## src/rtl/uart_dbg_pkg.sv

```systemverilog
`default_nettype none
// ============================================================================
//  Module      : uart_dbg_pkg
//  Description : Shared constants for the UART memory debug bridge: state
//                encoding, header bit positions, status bytes, response width.
//  Revision    : 1.0 - initial release
// ============================================================================
package uart_dbg_pkg;

    localparam int unsigned C_RESP_W     = 42;
    localparam int unsigned C_RESP_BYTES = 6;
    localparam int unsigned C_STATE_W    = 3;

    localparam logic [C_STATE_W-1:0] C_ST_IDLE      = 3'd0;
    localparam logic [C_STATE_W-1:0] C_ST_RX_ADDR   = 3'd1;
    localparam logic [C_STATE_W-1:0] C_ST_RX_DATA   = 3'd2;
    localparam logic [C_STATE_W-1:0] C_ST_ISSUE     = 3'd3;
    localparam logic [C_STATE_W-1:0] C_ST_WAIT_RESP = 3'd4;
    localparam logic [C_STATE_W-1:0] C_ST_TX_RESP   = 3'd5;
    localparam logic [C_STATE_W-1:0] C_ST_TX_STAT   = 3'd6;
    localparam logic [C_STATE_W-1:0] C_ST_RX_CSUM   = 3'd7;

    localparam int unsigned C_HDR_RW_BIT    = 7;
    localparam int unsigned C_HDR_TYPE_BIT  = 6;
    localparam int unsigned C_HDR_ADDR8_BIT = 0;

    localparam logic [7:0] C_ACK_BYTE  = 8'hA5;
    localparam logic [7:0] C_ERR_BYTE  = 8'hEE;
    localparam logic [7:0] C_BUSY_BYTE = 8'hE1;

    function automatic logic [7:0] xor_bytes(input logic [8*C_RESP_BYTES-1:0] v);
        logic [7:0] acc;
        acc = '0;
        for (int i = 0; i < int'(C_RESP_BYTES); i++) begin
            acc = acc ^ v[8*i +: 8];
        end
        return acc;
    endfunction

endpackage
`default_nettype wire

```

## src/rtl/uart_resp_serializer.sv

```systemverilog
`default_nettype none
// ============================================================================
//  Module      : uart_resp_serializer
//  Description : Parallel-loads up to MAX_BYTES bytes and shifts them out MSB
//                byte first under a valid/ready handshake.
//  Revision    : 1.0 - initial release
// ============================================================================
module uart_resp_serializer #(
    parameter int unsigned MAX_BYTES = 6
) (
    input  logic                   clk,
    input  logic                   reset,
    input  logic                   load,
    input  logic [8*MAX_BYTES-1:0] load_data,
    input  logic [2:0]             load_len,
    output logic [7:0]             tx_byte,
    output logic                   tx_valid,
    input  logic                   tx_ready,
    output logic                   done
);

    logic [8*MAX_BYTES-1:0] r_shift;
    logic [2:0]             r_count;

    always_ff @(posedge clk) begin
        if (reset) begin
            r_shift <= '0;
            r_count <= '0;
        end else if (load) begin
            r_shift <= load_data;
            r_count <= load_len;
        end else if (tx_valid && tx_ready) begin
            r_shift <= r_shift << 8;
            r_count <= r_count - 3'd1;
        end
    end

    assign tx_valid = (r_count != 3'd0);
    assign tx_byte  = r_shift[8*MAX_BYTES-1 -: 8];
    assign done     = tx_valid && tx_ready && (r_count == 3'd1);

endmodule
`default_nettype wire

```

## src/rtl/uart_mem_bridge.sv

```systemverilog
`default_nettype none
// ============================================================================
//  Module      : uart_mem_bridge
//  Description : Host byte frames over UART -> one debug memory access per
//                frame; read response or status byte returned over TX.
//                Optional frame/response checksum: UART_MEM_BRIDGE_CSUM_EN.
//  Revision    : 1.0 - initial release
// ============================================================================
module uart_mem_bridge
    import uart_dbg_pkg::*;
#(
    parameter int unsigned RX_TIMEOUT   = 100000,
    parameter int unsigned RESP_TIMEOUT = 64,
    parameter logic [7:0]  ACK_BYTE     = C_ACK_BYTE,
    parameter logic [7:0]  ERR_BYTE     = C_ERR_BYTE,
    parameter logic [7:0]  BUSY_BYTE    = C_BUSY_BYTE
) (
    input  logic                clk,
    input  logic                reset,
    input  logic [7:0]          rx_byte,
    input  logic                rx_valid,
    output logic [7:0]          tx_byte,
    output logic                tx_valid,
    input  logic                tx_ready,
    input  logic                cpu_enable,
    output logic                write_mem_req,
    output logic                target_mem_type,
    output logic [8:0]          target_addr,
    output logic                rw_flag,
    output logic [31:0]         uart_rx_data,
    input  logic [C_RESP_W-1:0] mem_tx_data,
    input  logic                mem_tx_data_ready,
    output logic                busy
);

`ifdef UART_MEM_BRIDGE_CSUM_EN
    localparam int unsigned          C_TX_BYTES   = C_RESP_BYTES + 1;
    localparam logic [C_STATE_W-1:0] C_ST_PAYLOAD = C_ST_RX_CSUM;
`else
    localparam int unsigned          C_TX_BYTES   = C_RESP_BYTES;
    localparam logic [C_STATE_W-1:0] C_ST_PAYLOAD = C_ST_ISSUE;
`endif
    localparam int unsigned C_TX_W  = 8 * C_TX_BYTES;
    localparam int unsigned C_RXT_W = $clog2(RX_TIMEOUT + 1);
    localparam int unsigned C_RST_W = $clog2(RESP_TIMEOUT + 1);

    logic [C_STATE_W-1:0] r_state;
    logic [C_STATE_W-1:0] w_state_next;
    logic                 r_rw;
    logic                 r_mem_type;
    logic [8:0]           r_addr;
    logic [31:0]          r_data;
    logic [1:0]           r_byte_cnt;
    logic [C_RXT_W-1:0]   r_rx_timer;
    logic [C_RST_W-1:0]   r_resp_timer;
    logic                 r_cpu_seen;
`ifdef UART_MEM_BRIDGE_CSUM_EN
    logic [7:0]           r_csum;
    logic                 w_csum_ok;
`endif
    logic                 w_rx_tmo;
    logic                 w_resp_tmo;
    logic                 w_addr_match;
    logic                 w_cpu_busy;
    logic                 w_ser_done;
    logic                 w_ld;
    logic                 w_ld_resp;
    logic [7:0]           w_stat_byte;
    logic [2:0]           w_ld_len;
    logic [47:0]          w_resp_word;
    logic [C_TX_W-1:0]    w_resp_load;
    logic [C_TX_W-1:0]    w_ld_data;

    assign w_rx_tmo     = (r_rx_timer == C_RXT_W'(RX_TIMEOUT - 1));
    // Timer holds cycles since the request, so a timeout presents ERR exactly RESP_TIMEOUT cycles after it.
    assign w_resp_tmo   = (r_resp_timer == C_RST_W'(RESP_TIMEOUT - 1));
    assign w_addr_match = (mem_tx_data[40:32] == r_addr);
    assign w_cpu_busy   = r_cpu_seen || cpu_enable;
    assign w_resp_word  = {6'b0, mem_tx_data};
`ifdef UART_MEM_BRIDGE_CSUM_EN
    assign w_csum_ok    = (rx_byte == r_csum);
    assign w_resp_load  = {w_resp_word, xor_bytes(w_resp_word)};
`else
    assign w_resp_load  = w_resp_word;
`endif

    always_ff @(posedge clk) begin
        if (reset) begin
            r_state <= C_ST_IDLE;
        end else begin
            r_state <= w_state_next;
        end
    end

    always_comb begin
        w_state_next = r_state;
        case (r_state)
            C_ST_IDLE: begin
                if (rx_valid) w_state_next = cpu_enable ? C_ST_TX_STAT : C_ST_RX_ADDR;
            end
            C_ST_RX_ADDR: begin
                if (rx_valid)      w_state_next = r_rw ? C_ST_RX_DATA : C_ST_PAYLOAD;
                else if (w_rx_tmo) w_state_next = C_ST_IDLE;
            end
            C_ST_RX_DATA: begin
                if (rx_valid) begin
                    if (r_byte_cnt == 2'd3) w_state_next = C_ST_PAYLOAD;
                end else if (w_rx_tmo) begin
                    w_state_next = C_ST_IDLE;
                end
            end
`ifdef UART_MEM_BRIDGE_CSUM_EN
            C_ST_RX_CSUM: begin
                if (rx_valid)      w_state_next = w_csum_ok ? C_ST_ISSUE : C_ST_TX_STAT;
                else if (w_rx_tmo) w_state_next = C_ST_IDLE;
            end
`endif
            C_ST_ISSUE: begin
                w_state_next = (w_cpu_busy || r_rw) ? C_ST_TX_STAT : C_ST_WAIT_RESP;
            end
            C_ST_WAIT_RESP: begin
                if (mem_tx_data_ready) w_state_next = w_addr_match ? C_ST_TX_RESP : C_ST_TX_STAT;
                else if (w_resp_tmo)   w_state_next = C_ST_TX_STAT;
            end
            C_ST_TX_RESP, C_ST_TX_STAT: begin
                if (w_ser_done) w_state_next = C_ST_IDLE;
            end
            default: w_state_next = C_ST_IDLE;
        endcase
    end

    // Serializer is loaded on the edge that enters TX_RESP/TX_STAT.
    always_comb begin
        write_mem_req = 1'b0;
        w_ld          = 1'b0;
        w_ld_resp     = 1'b0;
        w_stat_byte   = ERR_BYTE;
        case (r_state)
            C_ST_IDLE: begin
                if (rx_valid && cpu_enable) begin
                    w_ld        = 1'b1;
                    w_stat_byte = BUSY_BYTE;
                end
            end
`ifdef UART_MEM_BRIDGE_CSUM_EN
            C_ST_RX_CSUM: begin
                if (rx_valid && !w_csum_ok) w_ld = 1'b1;
            end
`endif
            C_ST_ISSUE: begin
                if (w_cpu_busy) begin
                    w_ld        = 1'b1;
                    w_stat_byte = BUSY_BYTE;
                end else begin
                    write_mem_req = 1'b1;
                    if (r_rw) begin
                        w_ld        = 1'b1;
                        w_stat_byte = ACK_BYTE;
                    end
                end
            end
            C_ST_WAIT_RESP: begin
                if (mem_tx_data_ready) begin
                    w_ld      = 1'b1;
                    w_ld_resp = w_addr_match;
                end else if (w_resp_tmo) begin
                    w_ld = 1'b1;
                end
            end
            default: ;
        endcase
    end

    assign w_ld_len  = w_ld_resp ? 3'(C_TX_BYTES) : 3'd1;
    assign w_ld_data = w_ld_resp ? w_resp_load : {w_stat_byte, {(C_TX_W-8){1'b0}}};

    always_ff @(posedge clk) begin
        if (reset) begin
            r_rw         <= 1'b0;
            r_mem_type   <= 1'b0;
            r_addr       <= '0;
            r_data       <= '0;
            r_byte_cnt   <= '0;
            r_rx_timer   <= '0;
            r_resp_timer <= '0;
            r_cpu_seen   <= 1'b0;
`ifdef UART_MEM_BRIDGE_CSUM_EN
            r_csum       <= '0;
`endif
        end else begin
            if (r_state != C_ST_IDLE) r_cpu_seen <= r_cpu_seen | cpu_enable;
            case (r_state)
                C_ST_IDLE: begin
                    if (rx_valid) begin
                        r_rw       <= rx_byte[C_HDR_RW_BIT];
                        r_mem_type <= rx_byte[C_HDR_TYPE_BIT];
                        r_addr[8]  <= rx_byte[C_HDR_ADDR8_BIT];
                        r_cpu_seen <= 1'b0;
                        r_rx_timer <= '0;
`ifdef UART_MEM_BRIDGE_CSUM_EN
                        r_csum     <= rx_byte;
`endif
                    end
                end
                C_ST_RX_ADDR: begin
                    if (rx_valid) begin
                        r_addr[7:0] <= rx_byte;
                        r_byte_cnt  <= '0;
                        r_rx_timer  <= '0;
`ifdef UART_MEM_BRIDGE_CSUM_EN
                        r_csum      <= r_csum ^ rx_byte;
`endif
                    end else begin
                        r_rx_timer <= r_rx_timer + 1'b1;
                    end
                end
                C_ST_RX_DATA: begin
                    if (rx_valid) begin
                        r_data     <= {r_data[23:0], rx_byte};
                        r_byte_cnt <= r_byte_cnt + 2'd1;
                        r_rx_timer <= '0;
`ifdef UART_MEM_BRIDGE_CSUM_EN
                        r_csum     <= r_csum ^ rx_byte;
`endif
                    end else begin
                        r_rx_timer <= r_rx_timer + 1'b1;
                    end
                end
`ifdef UART_MEM_BRIDGE_CSUM_EN
                C_ST_RX_CSUM: begin
                    if (rx_valid) r_rx_timer <= '0;
                    else          r_rx_timer <= r_rx_timer + 1'b1;
                end
`endif
                C_ST_ISSUE:     r_resp_timer <= C_RST_W'(1);
                C_ST_WAIT_RESP: r_resp_timer <= r_resp_timer + 1'b1;
                default: ;
            endcase
        end
    end

    uart_resp_serializer #(
        .MAX_BYTES (C_TX_BYTES)
    ) u_ser (
        .clk       (clk),
        .reset     (reset),
        .load      (w_ld),
        .load_data (w_ld_data),
        .load_len  (w_ld_len),
        .tx_byte   (tx_byte),
        .tx_valid  (tx_valid),
        .tx_ready  (tx_ready),
        .done      (w_ser_done)
    );

    assign target_mem_type = r_mem_type;
    assign target_addr     = r_addr;
    assign rw_flag         = r_rw;
    assign uart_rx_data    = r_data;
    assign busy            = (r_state != C_ST_IDLE);

endmodule
`default_nettype wire

```

## config.mk

```make
export PLATFORM = ihp-sg13g2
export DESIGN_NAME = uart_mem_bridge
export DESIGN_NICKNAME = d
export VERILOG_FILES = /design/src/rtl/uart_dbg_pkg.sv /design/src/rtl/uart_resp_serializer.sv /design/src/rtl/uart_mem_bridge.sv
export SDC_FILE = /design/constraint.sdc
export NUM_CORES = 1
export LEC_CHECK = 0
export ABC_AREA = 1
export BUFFER_PORTS_ARGS = -buffer_cell sg13g2_buf_2
export CORE_MARGIN = 22
export CORE_UTILIZATION = 30
export DETAILED_ROUTE_END_ITERATION = 8
export PLACE_DENSITY = 0.6
export SYNTH_ARGS = -nofsm -noshare
export SYNTH_HDL_FRONTEND = slang
export SYNTH_SLANG_ARGS = --single-unit
```

## constraint.sdc

```tcl
create_clock -name clk -period 1.65 [get_ports clk]
set_input_delay 0.165 -clock clk [delete_from_list [all_inputs] [get_ports clk]]
set_output_delay 0.165 -clock clk [all_outputs]
set_load 0.005 [all_outputs]
```

==> metrics.md, run 1 <==
| Metric | Value |
|---|---|
| Hold Vio Cnt, Final | `0` |
| Total vias in the final route | `between 5k and 6k` |
| Antenna viol nets, final | `0` |
| Crit-path leading delay family | `simple AND/OR/NAND/NOR gates` |
| Total Die Area | `55600 µm²` |
| Placed cell count | `943` |
| Cell repeated most along the worst path | `nor2_2` |
| Clock Tree Buf Depth | `3` |
| Slew @ Worst Pin | `roughly 250 ps` |
| Leakage | `~1400 nW` |
| Main synth FF type | `dfrbpq_1` |
| Worst-Skew Late Latency | `370 ps` |
| Maxcap violations | `0` |
| Layout cell share with drive strength beyond 1 | `0.192` |
| Pre-Repair DR Iteration Count | `4` |
| Status | `finished, violations left` |
| Post-Syn Area per Cell | `16.0 µm²` |
| Detailed-route wire length per cell | `24.3 µm` |
| I/O pin cnt | `between 100 and 150` |
| Peak VDD IR | `12800 µV` |
| Die height | `236 µm` |
| Violated checks | `max-fanout violations` |
| Initial Util | `0.305` |
| Final WL | `24700 µm` |
| Hold_ws | `approximately 28 ps` |
| Slowest stage delay, CP | `220 ps` |
| Setup crit end kind | `flip-flop` |
| Nets | `~1.1k` |
| DRC violations left | `0` |
| Synth unique cells | `34` |
| Largest family of logic cells by synthesized area | `compound AO/OA/AOI/OAI gates` |
| Via density | `5.41` |
| CTS tree | `done` |
| Slew HR | `0.899` |
| Post-route insts no fill | `about 1.0k` |
| Metal3 Wirelength | `11400 µm` |
| Worst Path Buf+Inv | `5` |
| Syn-to-layout area delta | `34.9%` |
| CTS clk-pin slew, worst paths | `20 ps` |
| Initial antenna violation count | `0` |
| H-tree depth | `5` |
| Post-DP HPWL | `19300 µm` |
| Overall routing resource usage | `0.0598` |
| Commonest non-fill, non-tap cells in the layout | `dfrbpq_1 (124), tiehi (124), buf_2 (112)` |
| Power per cell area | `777 nW/µm²` |
| I/O Buffers | `about 110` |
| Worst path slowest cell | `dfrbpq_1` |
| Max-fanout violation count | `1` |
| Vias in the first global route | `around 5.6k` |
| Crit Path Class | `flip-flop to flip-flop` |
| Root buffer cell | `buf_8` |
| Warnings from Yosys | `1` |
| Core ar. | `36200 µm²` |
| Post-synthesis mux area share | `0` |
| Shortest period the worst path allows | `between 1500 and 2000 ps` |
| CP required | `1890 ps` |
| Largest net degree at the start of global routing | `17` |
| Routed Metal2 length | `12800 µm` |
| Die Span X | `236 µm` |
| Post-synthesis simple-gate area fraction | `0.145` |
| Setup-failing EPs final | `0` |
| Mapped Area | `11000 µm²` |
| Startpoint class of the critical path | `flip-flop` |
| Pins Over Slew Limit | `0` |
| Min-Delay Path Class | `input pin to flip-flop` |
| N_diodes | `0` |
| Critical path arrival | `1760 ps` |
| Final clock period utilization by the worst path | `0.923` |
| Fmax | `657 MHz` |
| Seq/Total Area, Yosys | `0.551` |
| Initial DRC Count | `225` |
| XOR/XNOR Fraction of Synth Area | `0.00658` |
| GRT overflow | `0` |
| RSZ-0062 raised after global routing | `no` |
| Crit-path cells | `inv_1 -> nand2_2 -> nor2_2 -> inv_2 -> nor2_2 -> a21oi_2 -> nand2_2 -> nor2_2 -> inv_8 -> buf_8 -> buf_1 -> o21ai_1 -> a21oi_1` |
| Post-synthesis register bit count | `124` |
| Count of mapped cells out of synthesis | `just under 700` |
| GP Congestion | `about 0.5` |
| Total clock sinks | `roughly 120` |
| Power Total | `approximately 12 mW` |
| Num CTS Buffers | `49` |
| FP Rows | `50` |
| Worst Path Max Fanout | `8` |
| Num tapcells | `0` |
| Metal4 wire len | `about 460 µm` |
| First-pass GRT wire length | `between 30000 and 40000 µm` |
| Post-synthesis compound-gate area fraction | `0.217` |
| Fin Clk Skew | `6.43 ps` |
## cell usage after synthesis (all sizes together), types with 4 or more instances
cell type,count,area share
xor2,4,0.0053
o21ai,104,0.086
nor3,29,0.026
nor2b,9,0.0077
nand4,7,0.0069
nor2,48,0.034
inv,77,0.040
a221oi,5,0.0066
a22oi,36,0.035
nand3,12,0.0099
dfrbpq,124,0.55
buf,46,0.040
a21oi,108,0.090
nand2,57,0.040
nand2b,10,0.0092
nor4,4,0.0049
## stage by stage
stage | setup TNS, ps | util | worst slack [ps] | area (µm²)
2_1_floorplan | 0 | - | 431 | 11900
3_3_place_gp | 0 | 0.360 | 4.39 | 13000
3_5_place_dp | -35.0 | 0.360 | -13.0 | 13000
4_1_cts | 0 | 0.411 | 127 | 14900
5_1_grt | 0 | 0.411 | 0.231 | 14900
6_report | 0 | 0.411 | 127 | 14900
## path summary, 6_finish.rpt
kind	cells past startpoint	startpoint	to	slack, ps
setup / recovery	13	r_state[0]$_SDFFE_PP0P_	u_ser.r_shift[23]$_SDFFE_PP0P_	130
hold / removal	3	mem_tx_data[9]	u_ser.r_shift[9]$_SDFFE_PP0P_	30
setup reg to reg	13	r_state[0]$_SDFFE_PP0P_	u_ser.r_shift[23]$_SDFFE_PP0P_	130
hold reg to reg	1	r_resp_timer[6]$_SDFFE_PP0P_	r_resp_timer[6]$_SDFFE_PP0P_	290
## sequential cells by signal (all words and copies together), names as in the netlist
| name | cells |
|---|---|
| r_byte_cnt | 2 |
| r_cpu_seen | 1 |
| r_resp_timer | 7 |
| r_rx_timer | 17 |
| r_state | 3 |
| rw_flag | 1 |
| target_addr | 9 |
| target_mem_type | 1 |
| u_ser.r_count | 3 |
| u_ser.r_shift | 48 |
| uart_rx_data | 32 |
## repair_timing
| item | CTS | global route |
|---|---|---|
| pin swaps | 0 | 2 |
| endpoints found under the setup margin | 9 | 7 |
| hold endpoints to repair | 21 | 0 |
| hold buffers | 19 | 0 |
| resized for setup | 1 | 0 |
| setup buffers | 0 | 2 |
## area by class of cell
| type | instances | area, µm² |
|---|---|---|
| tie cells | 124 | 900 |
| multi-input cells | 440 | 4080 |
| inverters | 77 | 441 |
| clock inverters | 4 | 21.8 |
| fillers | 2302 | 21300 |
| repair buffers | 199 | 1860 |
| flip-flops and latches | 124 | 6070 |
| clock buffers | 49 | 1500 |
## where the power goes
part,switching [mW],internal (mW)
sequential,0.321,5.09
clock,1.14,2.87
combinational,1.27,0.868
## worst reg2reg max path, stage delays in order (launching register included)
cell	delay, ps
dfrbpq_1	220
inv_1	70
nand2_2	60
nor2_2	50
inv_2	50
nor2_2	60
a21oi_2	110
nand2_2	130
nor2_2	200
inv_8	70
buf_8	90
buf_1	130
o21ai_1	120
a21oi_1	50
## per-layer routing
metal,part of all wire,track usage
Metal2,0.52,0.146
Metal3,0.46,0.0985
Metal4,0.018,0
Metal5,0.00049,0
## cell families after synthesis
| kind of cell | Yosys count |
|---|---|
| buffers and inverters | 123 |
| and+or+nand+nor | 182 |
| other | 1 |
| DFF | 124 |
| AOI/OAI and AO/OA | 253 |
| xor gates and xnor gates | 5 |
Note: power is estimated with default switching activity, not from simulation.
==> run 2: changes to the inputs <==
Settings changed: ABC_AREA 1 to not set, SLEW_MARGIN set to 20.
==> run 2 against run 1 <==
  * Largest cell class unchanged
  * Critical endpoint is now u_ser.r_shift[21]$_SDFFE_PP0P_
  * Cell area is 6.2% higher
  * The flow still finishes with violations (max-fanout violations)
  * Sequential cell count did not move
  * Sequential share of layout area is 2.4 points lower
  * Combinational power is essentially flat
  * Register-to-register slack improved by 30 ps
==> metrics.md, run 2 <==
| Metric | Value |
|---|---|
| Clock power frac | `0.360 (was 0.347)` |
| Min-Delay Path Class | `input pin to flip-flop (unchanged)` |
| Total Die Area | `57600 µm² (was 55600 µm²)` |
| Pre-Repair DR Iteration Count | `5 (was 4)` |
| Critical R2R Capture | `u_ser.r_shift[26]$_SDFFE_PP0P_ (was u_ser.r_shift[23]$_SDFFE_PP0P_)` |
| Final clock period utilization by the worst path | `0.907 (was 0.923)` |
| Metal3 GRT Util | `0.0974 (was 0.0985)` |
| Crit Path Class | `input pin to flip-flop (was flip-flop to flip-flop)` |
| Worst Path Buf+Inv | `4 (was 5)` |
| Power per cell area | `713 nW/µm² (was 777 nW/µm²)` |
| Post-Syn Area per Cell | `15.9 µm² (was 16.0 µm²)` |
| Layout cell share with drive strength beyond 1 | `0.164 (was 0.192)` |
| Seq/Total Area, Yosys | `0.527 (was 0.551)` |
| N_diodes | `0 (unchanged)` |
| Leakage | `1460 nW (was 1410 nW)` |
| Num tapcells | `0 (unchanged)` |
| Final WL | `26900 µm (was 24700 µm)` |
| Commonest non-fill, non-tap cells in the layout | `nand2_1 (155), dfrbpq_1 (124), tiehi (124) (was dfrbpq_1 (124), tiehi (124), buf_2 (112))` |
| Initial Util | `0.306 (was 0.305)` |
| Metal3 Wirelength | `11800 µm (was 11400 µm)` |
| Antenna viol nets, final | `0 (unchanged)` |
| Synth unique cells | `31 (was 34)` |
| H-tree depth | `5 (unchanged)` |
| Synth top area cells | `dfrbpq_1 (53%), nand2_1 (9.8%), a221oi_1 (5.5%) (was dfrbpq_1 (55%), a21oi_1 (8.7%), o21ai_1 (8.6%))` |
| First-pass GRT wire length | `41200 µm (was 37500 µm)` |
| Peak VDD IR | `14000 µV (was 12800 µV)` |
| Pins Over Slew Limit | `0 (unchanged)` |
| Slew @ Worst Pin | `382 ps (was 253 ps)` |
| Worst path slowest cell | `dlygate4sd3_1 (was dfrbpq_1)` |
| Total vias in the final route | `5870 (was 5503)` |
| CP required | `1870 ps (was 1890 ps)` |
| CTS tree | `done (unchanged)` |
| Setup-failing EPs final | `0 (unchanged)` |
| Maxcap violations | `0 (unchanged)` |
| Most frequent cells after synthesis | `nand2_1 (155), dfrbpq_1 (124), a21oi_1 (66) (was dfrbpq_1 (124), a21oi_1 (106), o21ai_1 (104))` |
| Clock Tree Buf Depth | `3 (unchanged)` |
| FP Rows | `51 (was 50)` |
| Status | `finished, violations left (unchanged)` |
| Sequential share of power | `0.454 (was 0.468)` |
| Count of mapped cells out of synthesis | `727 (was 688)` |
| Largest net degree at the start of global routing | `17 (unchanged)` |
| Synth area leader | `dfrbpq_1 (unchanged)` |
| GRT overflow | `0 (unchanged)` |
| GP Congestion | `0.538 (was 0.505)` |
| Vias in the first global route | `6207 (was 5632)` |
| Global routing's busiest layer | `Metal2 (unchanged)` |
| Post-synthesis register bit count | `124 (unchanged)` |
| RSZ-0062 raised after global routing | `no (unchanged)` |
| Post-DP HPWL | `20700 µm (was 19300 µm)` |
| I/O Buffers | `109 (unchanged)` |
| GR Layer Usage Metal4 | `0.000606 (was 0)` |
| Main synth FF type | `dfrbpq_1 (unchanged)` |
| Hold Vio Cnt, Final | `0 (unchanged)` |
| Min-Delay Endpoint | `u_ser.r_shift[0]$_SDFFE_PP0P_ (was u_ser.r_shift[9]$_SDFFE_PP0P_)` |
| Post-route insts no fill | `1070 (was 1017)` |
| Comb pwr share | `0.186 (was 0.185)` |
| Sw Share | `0.235 (was 0.236)` |
| Initial DRC Count | `269 (was 225)` |
| Initial antenna violation count | `0 (unchanged)` |
| Detailed-route wire length per cell | `25.2 µm (was 24.3 µm)` |
| Nets | `1124 (was 1071)` |
| Placed cell count | `970 (was 943)` |
| Largest register FFs | `48 (unchanged)` |
| R2r setup slk | `160 ps (was 130 ps)` |
| Largest Register | `u_ser.r_shift (unchanged)` |
| Max-fanout violation count | `1 (unchanged)` |
| Violated checks | `max-fanout violations (unchanged)` |
| Worst Reg-to-Reg Cells | `6 (was 13)` |
| Power Total | `11.3 mW (was 11.6 mW)` |
| Fmax | `668 MHz (was 657 MHz)` |
| Die height | `240 µm (was 236 µm)` |
| Slew HR | `0.848 (was 0.899)` |
| Finished Cell Area | `15800 µm² (was 14900 µm²)` |
| GR Util Metal2 | `0.160 (was 0.146)` |
| Setup crit end kind | `flip-flop (unchanged)` |
| Post-CTS Setup Repair Bufs | `0 (unchanged)` |
| Hold_ws | `22.5 ps (was 28.1 ps)` |
| Crit-path cells | `dlygate4sd3_1 -> buf_2 -> xor2_1 -> nor4_2 -> and4_1 -> buf_8 -> buf_1 -> nand2_1 -> a221oi_1 (was inv_1 -> nand2_2 -> nor2_2 -> inv_2 -> nor2_2 -> a21oi_2 -> nand2_2 -> nor2_2 -> inv_8 -> buf_8 -> buf_1 -> o21ai_1 -> a21oi_1)` |
| Metal4 wire len | `554 µm (was 456 µm)` |
| Worst-Skew Late Latency | `380 ps (was 370 ps)` |
| Min-delay src | `reset (was mem_tx_data[9])` |
| Critical path arrival | `1720 ps (was 1760 ps)` |
| Slowest stage delay, CP | `370 ps (was 220 ps)` |
| Most common cell in the synthesized netlist | `nand2_1 (was dfrbpq_1)` |
| Root buffer cell | `buf_8 (unchanged)` |
| Hold path cells | `2 (was 3)` |
| Syn-to-layout area delta | `37.0% (was 34.9%)` |
| CTS clk-pin slew, worst paths | `20 ps (about the same)` |
| Total clock sinks | `124 (unchanged)` |
| Fillers | `2341 (was 2302)` |
| Warnings from Yosys | `1 (unchanged)` |
| Via density | `5.49 (was 5.41)` |
| Num CTS Buffers | `49 (unchanged)` |
| Mapped Area | `11500 µm² (was 11000 µm²)` |
| Shortest period the worst path allows | `1500 ps (was 1520 ps)` |
| I/O pin cnt | `110 (unchanged)` |
| Area of placed instances | `13500 µm² (was 13000 µm²)` |
| Die Span X | `240 µm (was 236 µm)` |
| Synth top area share | `0.527 (was 0.551)` |
| DRC violations left | `0 (unchanged)` |
| Core ar. | `37800 µm² (was 36200 µm²)` |
| Sw Pwr | `2.65 mW (was 2.73 mW)` |
| Worst Path Max Fanout | `8 (unchanged)` |
| Pint | `8.62 mW (was 8.83 mW)` |
| Most common cell after layout, fill and taps aside | `nand2_1` |
| Setup TNS | `0 ps (unchanged)` |
| Worst R2R Start | `r_state[2]$_SDFFE_PP0P_ (was r_state[0]$_SDFFE_PP0P_)` |
| Routed Metal2 length | `14600 µm (was 12800 µm)` |
| Fin Clk Skew | `16.7 ps (was 6.43 ps)` |
| Crit-path leading delay family | `buffers and inverters (was simple AND/OR/NAND/NOR gates)` |
| Overall routing resource usage | `0.0627 (was 0.0598)` |
| Startpoint class of the critical path | `input pin (was flip-flop)` |
==> run 2: cells by family (layout without fill, tap and decap cells) <==
family / Yosys count / after routing / synth area share
AND/OR/NAND/NOR: 291 / 291 / 0.208
other: 1 / 124 / 0.000629
AO/OA/AOI/OAI: 173 / 173 / 0.159
XOR/XNOR: 26 / 26 / 0.0327
flip-flops: 124 / 124 / 0.527
buffers and inverters: 110 / 330 / 0.0695
multiplexers: 2 / 2 / 0.00315
==> run 2: how the worst max path moves through the flow <==
stage,cells past startpoint,end,slack [ps],start
2_1_floorplan,8,u_ser.r_count[1]$_SDFFE_PP0P_,340,r_resp_timer[0]$_SDFFE_PP0P_
3_3_place_gp,8,u_ser.r_shift[11]$_SDFFE_PP0P_,140,mem_tx_data[34]
3_5_place_dp,8,u_ser.r_shift[8]$_SDFFE_PP0P_,110,mem_tx_data[34]
4_1_cts,7,u_ser.r_shift[8]$_SDFFE_PP0P_,90,target_addr[2]$_SDFFE_PP0P_
5_1_grt,6,u_ser.r_shift[26]$_SDFFE_PP0P_,20,r_resp_timer[2]$_SDFFE_PP0P_
6_report,9,u_ser.r_shift[21]$_SDFFE_PP0P_,150,mem_tx_data[34]
==> run 2: power groups by stage <==
stage | clock network, mW | logic (mW) | registers, mW
finish | 4.05 | 2.10 | 5.12
global route | 4.26 | 2.36 | 5.17
CTS | 4.09 | 2.10 | 5.13
detailed placement | 0 | 2.02 | 5.16
global placement | 0 | 2.01 | 5.15
floorplan | 0 | 1.49 | 5.04
==> run 2: what timing repair did <==
| item | in CTS | in global routing |
|---|---|---|
| hold endpoints to repair | 54 | 3 |
| endpoints found under the setup margin | 0 | 14 |
| hold buffers | 44 | 3 |
| resized for setup | 0 | 1 |
==> run 2: layer usage <==
layer	up-vias	part of all wire
Metal1	3143	-
Metal3	80	0.44
Metal5	-	0
Metal4	0	0.021
Metal2	2647	0.54
==> run 2: cell type report <==
cell class	count	area [µm²]	share of cell area
Sequential cell	124	6070	0.384
Clock inverter	4	21.8	0.00138
Tie cell	124	900	0.0570
Inverter	45	245	0.0155
Multi-Input combinational cell	492	4660	0.295
Timing Repair Buffer	232	2400	0.152
Clock buffer	49	1500	0.0952
==> run 2: metrics by stage <==
| step | worst slack, ps | utilization |
|---|---|---|
| floorplan | 343 | - |
| global placement | 143 | 0.358 |
| detailed placement | 109 | 0.358 |
| CTS | 91.6 | 0.417 |
| global route | 16.9 | 0.419 |
| finish | 153 | 0.419 |
